<file path="src/rtl/dmem_arbiter.sv">
// Data memory arbiter between the pipeline MEM stage (core) and a debug/loader
// port. The core has priority. A waiting debug request is forced through after
// STARVE_LIMIT cycles of core traffic, and the MEM stage is stalled for that one
// cycle. Debug accesses are always full words.
module dmem_arbiter #(
  parameter int unsigned DM_ADDRESS   = 9,
  parameter int unsigned DATA_W       = 32,
  parameter int unsigned STARVE_LIMIT = 4
) (
  input  logic                  clk,
  input  logic                  reset,
  // MEM-stage side
  input  logic                  core_rd,
  input  logic                  core_wr,
  input  logic [DM_ADDRESS-1:0] core_addr,
  input  logic [DATA_W-1:0]     core_wdata,
  input  logic [2:0]            core_func3,
  output logic [DATA_W-1:0]     core_rdata,
  output logic                  core_stall,
  input  logic                  core_halted,
  // Debug request/response side
  input  logic                  dbg_req_valid,
  output logic                  dbg_req_ready,
  input  logic                  dbg_we,
  input  logic [DM_ADDRESS-1:0] dbg_addr,
  input  logic [DATA_W-1:0]     dbg_wdata,
  output logic                  dbg_resp_valid,
  input  logic                  dbg_resp_ready,
  output logic [DATA_W-1:0]     dbg_rdata,
  output logic                  dbg_err,
  // Data memory side
  output logic                  mem_rd,
  output logic                  mem_wr,
  output logic [DM_ADDRESS-1:0] mem_addr,
  output logic [DATA_W-1:0]     mem_wdata,
  output logic [2:0]            mem_func3,
  input  logic [DATA_W-1:0]     mem_rdata
);

  localparam int unsigned    CntW   = (STARVE_LIMIT < 1) ? 1 : $clog2(STARVE_LIMIT + 1);
  localparam logic [CntW-1:0] CntMax = CntW'(STARVE_LIMIT);
  localparam logic [2:0]     Func3Word = 3'b010;

  typedef enum logic [1:0] {
    StIdle,
    StPend,
    StResp
  } state_e;

  state_e                  state_q, state_d;
  logic [CntW-1:0]         cnt_q, cnt_d;
  logic                    we_q, we_d;
  logic [DM_ADDRESS-1:0]   addr_q, addr_d;
  logic [DATA_W-1:0]       wdata_q, wdata_d;
  logic [DATA_W-1:0]       rdata_q, rdata_d;
  logic                    err_q, err_d;

  logic core_req;
  logic misaligned;
  logic pend_grant;
  logic dbg_grant;

  assign core_req   = core_rd | core_wr;
  assign misaligned = |addr_q[1:0];

  // Debug owns the memory this cycle. Misaligned requests never touch memory,
  // and reset drops the pending request so no access leaks out in that cycle.
  assign pend_grant = (state_q == StPend) && !misaligned &&
                      (!core_req || core_halted || (cnt_q == CntMax));
  assign dbg_grant  = pend_grant && !reset;

  // Next-state logic: accept, wait for grant or starvation, then hold response.
  always_comb begin
    state_d = state_q;
    cnt_d   = cnt_q;
    we_d    = we_q;
    addr_d  = addr_q;
    wdata_d = wdata_q;
    rdata_d = rdata_q;
    err_d   = err_q;

    unique case (state_q)
      StIdle: begin
        if (dbg_req_valid) begin
          we_d    = dbg_we;
          addr_d  = dbg_addr;
          wdata_d = dbg_wdata;
          state_d = StPend;
        end
      end
      StPend: begin
        if (misaligned) begin
          rdata_d = '0;
          err_d   = 1'b1;
          cnt_d   = '0;
          state_d = StResp;
        end else if (pend_grant) begin
          rdata_d = we_q ? '0 : mem_rdata;
          err_d   = 1'b0;
          cnt_d   = '0;
          state_d = StResp;
        end else if (cnt_q != CntMax) begin
          cnt_d = cnt_q + CntW'(1);
        end
      end
      StResp: begin
        if (dbg_resp_ready) begin
          state_d = StIdle;
        end
      end
      default: begin
        state_d = StIdle;
      end
    endcase
  end

  // State and holding registers with synchronous reset.
  always_ff @(posedge clk) begin
    if (reset) begin
      state_q <= StIdle;
      cnt_q   <= '0;
      we_q    <= 1'b0;
      addr_q  <= '0;
      wdata_q <= '0;
      rdata_q <= '0;
      err_q   <= 1'b0;
    end else begin
      state_q <= state_d;
      cnt_q   <= cnt_d;
      we_q    <= we_d;
      addr_q  <= addr_d;
      wdata_q <= wdata_d;
      rdata_q <= rdata_d;
      err_q   <= err_d;
    end
  end

  // Memory bus mux: core pass-through unless debug holds the grant.
  always_comb begin
    mem_rd     = core_rd;
    mem_wr     = core_wr && !reset;
    mem_addr   = core_addr;
    mem_wdata  = core_wdata;
    mem_func3  = core_func3;
    core_rdata = mem_rdata;
    core_stall = 1'b0;
    if (dbg_grant) begin
      mem_rd     = !we_q;
      mem_wr     = we_q;
      mem_addr   = addr_q;
      mem_wdata  = wdata_q;
      mem_func3  = Func3Word;
      core_rdata = '0;
      core_stall = core_req;
    end
  end

  assign dbg_req_ready  = (state_q == StIdle) && !reset;
  assign dbg_resp_valid = (state_q == StResp) && !reset;
  assign dbg_rdata      = rdata_q;
  assign dbg_err        = err_q;

endmodule
</file>
<file path="config.mk">
export PLATFORM = asap7
export DESIGN_NAME = dmem_arbiter
export DESIGN_NICKNAME = d
export VERILOG_FILES = /design/src/rtl/dmem_arbiter.sv
export SDC_FILE = /design/constraint.sdc
export NUM_CORES = 1
export LEC_CHECK = 0
export ABC_AREA = 1
export BUFFER_PORTS_ARGS = -buffer_cell BUFx4_ASAP7_75t_R
export CORE_ASPECT_RATIO = 1.5
export CORE_MARGIN = 3
export CORE_UTILIZATION = 54
export CORNER = BC
export CTS_CLUSTER_DIAMETER = 15
export DETAILED_ROUTE_END_ITERATION = 10
export PLACE_DENSITY = 0.87
export SYNTH_ARGS = -nofsm -noshare
export SYNTH_HDL_FRONTEND = slang
export SYNTH_SLANG_ARGS = --single-unit
</file>
<file path="constraint.sdc">
# times in ps, capacitances in fF
create_clock -name clk -period 350 [get_ports clk]
set_input_delay 17.5 -clock clk [delete_from_list [all_inputs] [get_ports clk]]
set_output_delay 17.5 -clock clk [all_outputs]
set_load 10 [all_outputs]
</file>
==> flow_summary.ini, run 1 <==
[outcome]
status = completed

[synth]
synth.largest_area_cell = DFFHQNx1
synthArstFlopShare = 0
syn_area_um2 = 72.89
synth_area_per_cell_um2 = 0.1197
synth-seq-area-share = 0.3201
synth_top_area_share = 0.3201
yosysWarnings = 1
yosys.cell_count.top_type = NAND2x1
syn-instance-count = 609
synth.distinct_cells = 20
syn-num-nets = 734
ys_top_cells_by_area = DFFHQNx1 32%, NAND2x1 13%, OA21x2 12%, NAND2x2 10%, AOI21x1 5.9%
synth_commonest_cells = 106 x NAND2x1, 84 x OA21x2, 80 x DFFHQNx1, 80 x INVx1, 52 x NAND2x2
ys_seq_elements = 80
synth_ff_type = DFFHQNx1

[die]
die_area_um2 = 313.2
ios = 239
die_y_um = 20.23
core_area_um2 = 130.1
die_x_um = 15.49
start_util = 0.5601
rows = 51

[drt]
drt-pass1-iter-count = 4
wl_per_cell_um = 2.432
drtIter0Drc = 88
ant_nets = 0
via_count = 6454
wl_um = 2483
viasPerCell = 6.321
drc = 0

[place]
gp_congestion = 0.5474
dp_hpwl_um = 1856
io_buffers = 238

[min_path]
hold_path.class = in2reg
min_path_cells = 3
min_from = dbg_we
hold_end = we_q

[global_routing]
grt_max_degree = 47
grtUsageTotal = 0.09008
grt-ovfl-total = 0
grt_pass1_vias = 6442
grt_pass1_wl_um = 3581

[power_and_ir_drop]
irDropWorstVdd_uv = 4446
finalPower_mw = 1.095
p_leak_nw = 73.63
p_per_area_nw_per_um2 = 10340

[setup_path]
r2r_setup_slack_ps = 97
cp.required_ps = 333
critPathLaunch = cnt_q[0]
critical_path_class = reg2out
cp_cell_sequence = NAND2x1 > NOR2x1 > NOR2x1 > NOR2x2 > NAND2x2 > BUFx3 > NAND2x2 > NAND2x2 > BUFx4
start_kind = register
max_stage_delay_ps = 47
reg2regPathDepth = 7
slowest_stage = DFFHQNx1
timing.rr.end = cnt_q[1]
arrival_ps = 308
crit_path_max_fanout = 30
end_kind = primary output
timing.rr.start = state_q[0]
path_common_cell = NAND2x2

[sta]
setup_viol = 0
fmax_ghz = 3.068
fin_crit_ps = 325.9
max_slew_margin = 0.5715
tightest_slew_ps = 137.1
fin_crit_sh = 0.9312
finClkSkew_ps = 2.772
hold_viol = 0
setup_tns_ps = 0
hold_ws_ps = 1.601
rsz0062_at_grt = no
drv_slew = 0

[finish]
seq_area_um2 = 23.33
final_util = 0.8141
fillCellCount = 585
n_antenna_cell = 0
layout.nets = 1039
multiInputGateArea_um2 = 42.03
drive_gt1_frac = 0.5832
area_growth_pct = 45.35

[clock_tree]
cts.sinks = 80
htreeDepth = 3
cts_max_path_buffers = 2
numCtsBuffers = 9
cts.clk_slew.worst_paths_ps = 19
cts_root_buffer = BUFx4
clock_latency_ps = 47
tritoncts = done

[job]
drv_cap = 0
==> registers in the layout (all words and copies together), names as in the netlist <==
name       count
addr_q         9
state_q        2
wdata_q       32
we_q           1
cnt_q          3
dbg_rdata     32
dbg_err        1
==> worst max path at each step <==
stage / endpoint / slack, ps / cells after the start
floorplan: mem_wdata[10] / 137 / 9
global placement: mem_addr[3] / 89 / 9
detailed placement: mem_wdata[29] / 84 / 9
CTS: mem_wdata[29] / 32 / 9
global route: mem_addr[3] / 12 / 9
finish: mem_addr[3] / 24 / 9
==> critical path: cells and delay by family, from the launching register on <==
family | cells | cell delay, ps
buffers and inverters | 2 | 68
flip-flops | 1 | 47
AND/OR/NAND/NOR | 7 | 136
==> layout by cell type, fill, tap and decap left out, drive strengths merged <==
master and n:
AND3 37, NAND2 158, NOR2 7, NOR3 1, XOR2 2, DFFHQN 80, OA21 84, AND2 38
BUF 351, AOI21 37, OAI21 36, INV 86, AO21 1, AOI211 1
==> per-layer routing <==
layer / vias to the layer above / global-route usage / routed length [um]
M7: - / 0 / 0
M1: 2511 / - / -
M4: 150 / 0.06507 / 357
M2: 3333 / 0.1444 / 688
M5: 0 / 0.05845 / 265
M3: 460 / 0.1767 / 1172
M6: 0 / 0 / 0
==> report_power, final <==
group	switching [mW]	internal, mW	leakage, nW
logic	0.262	0.189	59.0
clock network	0.127	0.131	1.64
registers	0.00919	0.377	13.0
==> repair_timing <==
action | CTS | global route
resized for setup | 0 | 0
hold buffers | 69 | 18
endpoints found under the hold margin | 42 | 18
setup buffers | 0 | 0
==> layout make-up <==
| type | instances | area share |
|---|---|---|
| Tap cell | 102 | 0.02808 |
| Timing Repair Buffer | 338 | 0.3015 |
| Clock inverter | 3 | 0.002340 |
| Multi-Input combinational cell | 402 | 0.3968 |
| Sequential cell | 80 | 0.2202 |
| Clock buffer | 13 | 0.01638 |
| Inverter | 83 | 0.03468 |
==> per-stage QoR <==
step	std cells	instance area [um^2]	worst slack, ps
floorplan	609	72.89	137.3
global placement	918	97.61	89.04
detailed placement	918	97.61	83.59
CTS	1003	104.6	31.89
global route	1021	105.9	11.91
finish	1021	105.9	24.07
==> cells by family (layout without fill, tap and decap cells) <==
family          after synthesis  in the layout  synth area share
simple gates                241            241            0.3343
compound gates              159            159            0.2380
buf+inv                     127            437            0.1032
flops                        80             80            0.3201
xor+xnor                      2              2          0.004401
No activity file was read; power rests on OpenSTA's default activity.
==> run 2, diff against run 1 <==
- ABC_AREA: 1 -> unset
- ABC_CLOCK_PERIOD_IN_PS: unset -> 350
- CORE_UTILIZATION: 54 -> 51
- RECOVER_POWER: unset -> 100
==> run 2 against run 1 <==
  * Non-clock buffer count fell by 54
  * Clock-buffer cell count increased by 1
  * Sequential power is 1% higher
  * Die area shrank 11%
  * Via count decreased by 17%
  * Cell count down 20%
  * Critical path depth fell by 3
  * Power shrank 15%
  * Clock power shrank 20%
==> flow_summary.ini, run 2 <==
[sta]
hold_viol = 0
setup_tns_ps = 0
finClkSkew_ps = 2.999
rsz0062_at_grt = no
max_slew_margin = 0.4160
fin_crit_ps = 322.4
fin_crit_sh = 0.9211
tightest_slew_ps = 186.9
drv_slew = 0
fmax_ghz = 3.102
timing.final.ws_setup_ps = 27.62
setup_viol = 0
hold_ws_ps = 2.987

[finish]
layout.nets = 846
n_antenna_cell = 0
layout_common_cells = 156 x BUFx2, 136 x BUFx4, 80 x DFFHQNx1, 77 x INVx1, 44 x OA211x2
area_growth_pct = 43.24
drive_gt1_frac = 0.6474
final_area_um2 = 82.06
layout_commonest_cell = BUFx2

[power_and_ir_drop]
irDropWorstVdd_uv = 3186
p_per_area_nw_per_um2 = 11370
p_leak_nw = 53.11
finalPower_mw = 0.9332

[synth]
yosys.cell_count.top_type = DFFHQNx1
synth_area_per_cell_um2 = 0.1224
synth.largest_area_cell = DFFHQNx1
synth.distinct_cells = 23
synthArstFlopShare = 0
ys_seq_elements = 80
syn-num-nets = 593
syn_area_um2 = 57.29
ys_top_cells_by_area = DFFHQNx1 41%, OA211x2 9.0%, OA21x2 7.3%, AO21x1 6.6%, AO32x1 6.5%
yosysWarnings = 1
synth_commonest_cells = 80 x DFFHQNx1, 76 x INVx1, 44 x OA211x2
synth_top_area_share = 0.4072
synth-seq-area-share = 0.4072
synth_ff_type = DFFHQNx1
syn-instance-count = 468

[clock_tree]
cts_root_buffer = BUFx4
clock_latency_ps = 47
numCtsBuffers = 9
cts.clk_slew.worst_paths_ps = 18
cts.sinks = 80
htreeDepth = 3
cts_max_path_buffers = 2
tritoncts = done
cts_setup_buffers = 0

[place]
place_area_um2 = 80.89
io_buffers = 238
post-place-ws_ps = 82.25
dp_hpwl_um = 1666
gp_congestion = 0.5453

[setup_path]
timing.rr.end = dbg_rdata[23]
critical_path_class = reg2out
max_stage_delay_ps = 54
crit_path_max_fanout = 50
start_kind = register
cp_cell_sequence = NAND2x1 > OA211x2 > NOR2x1 > BUFx3 > OR2x2 > BUFx2
arrival_ps = 305
slowest_stage = OA211x2
cp.required_ps = 333
crit_family = simple AND/OR/NAND/NOR gates
r2r_setup_slack_ps = 92
worst-path-buf-inv = 2
end_kind = primary output
reg2regPathDepth = 4
critPathLaunch = cnt_q[0]
timing.rr.start = cnt_q[0]

[die]
start_util = 0.5258
rows = 47
die_y_um = 18.98
die_area_um2 = 278.1
ios = 239
core_area_um2 = 109.0
die_x_um = 14.65

[drt]
m4WireLength_um = 470
ant_nets = 0
highest_layer = M6
via_count = 5346
wl_m2_um = 639
drc = 0
drt-pass1-iter-count = 4
drtIter0Drc = 162
wl_um = 2034
viasPerCell = 6.520
dr_wl_m3_um = 745
wl_per_cell_um = 2.480

[min_path]
min_from = mem_rdata[11]
min_path_cells = 3
hold_end = dbg_rdata[11]
hold_path.class = in2reg

[job]
drv_cap = 0

[global_routing]
grt_pass1_vias = 5157
grtUsageTotal = 0.08336
grt-ovfl-total = 0
grt_max_degree = 51
grt_pass1_wl_um = 2901

[outcome]
status = completed
## run 2: cell count changes in the layout (fill, tap and decap cells not counted), sizes merged, moves of 42 or more
cell   previous run  this run
NAND2           158         6
AO21              1        43
OR2               0        42
OA21             84        41
OA211             0        44
BUF             351       298
## run 2: logic make-up after synthesis
family | share of synthesized area
buffers and inverters | 0.1290
xor gates and xnor gates | 0.002800
and+or+nand+nor | 0.1568
AOI/OAI and AO/OA | 0.3041
DFF | 0.4072
## run 2: how the worst max path moves through the flow
stage	end	slack, ps	depth (start not counted)
global placement	mem_func3[1]	89	6
global route	mem_func3[1]	19	6
detailed placement	mem_func3[1]	82	6
CTS	mem_func3[1]	30	6
floorplan	mem_addr[8]	150	6
finish	mem_func3[1]	28	6
## run 2: layout make-up
| cell class | count | area (um^2) |
|---|---|---|
| Inverter | 78 | 3.426 |
| Tap cell | 94 | 2.741 |
| Clock inverter | 2 | 0.1458 |
| Multi-Input combinational cell | 268 | 26.55 |
| Sequential cell | 80 | 23.33 |
| Timing Repair Buffer | 284 | 24.45 |
| Clock buffer | 14 | 1.414 |
| Fill cell | 599 | 26.90 |
## run 2: metrics by stage
step,instances,util
floorplan,468,-
global placement,764,0.7424
detailed placement,764,0.7424
CTS,818,0.7821
global route,820,0.7531
finish,820,0.7531
## run 2: worst reg2reg max path, delay by kind of cell (launching register included)
family,cells,stage delay [ps]
AO/OA/AOI/OAI,3,182
flip-flops,1,51
AND/OR/NAND/NOR,1,16
## run 2: timing repair
item                                   4_1_cts  5_1_grt
gates resized for setup                      0        0
endpoints found under the hold margin       37        2
hold buffers                                38        2
## run 2: per-layer routing
metal  global-route usage  up-vias
M4                0.09378      101
M2                 0.1496     2678
M7                      0        -
M1                      -     2082
M6                      0        0
M5                0.04709        2
M3                 0.1305      483
## run 2: report_power, final
part	leakage [nW]	internal (mW)	switching (mW)	total, mW
Combinational	39.0	0.148	0.189	0.337
Clock	1.13	0.0921	0.115	0.207
Sequential	13.0	0.377	0.0125	0.390
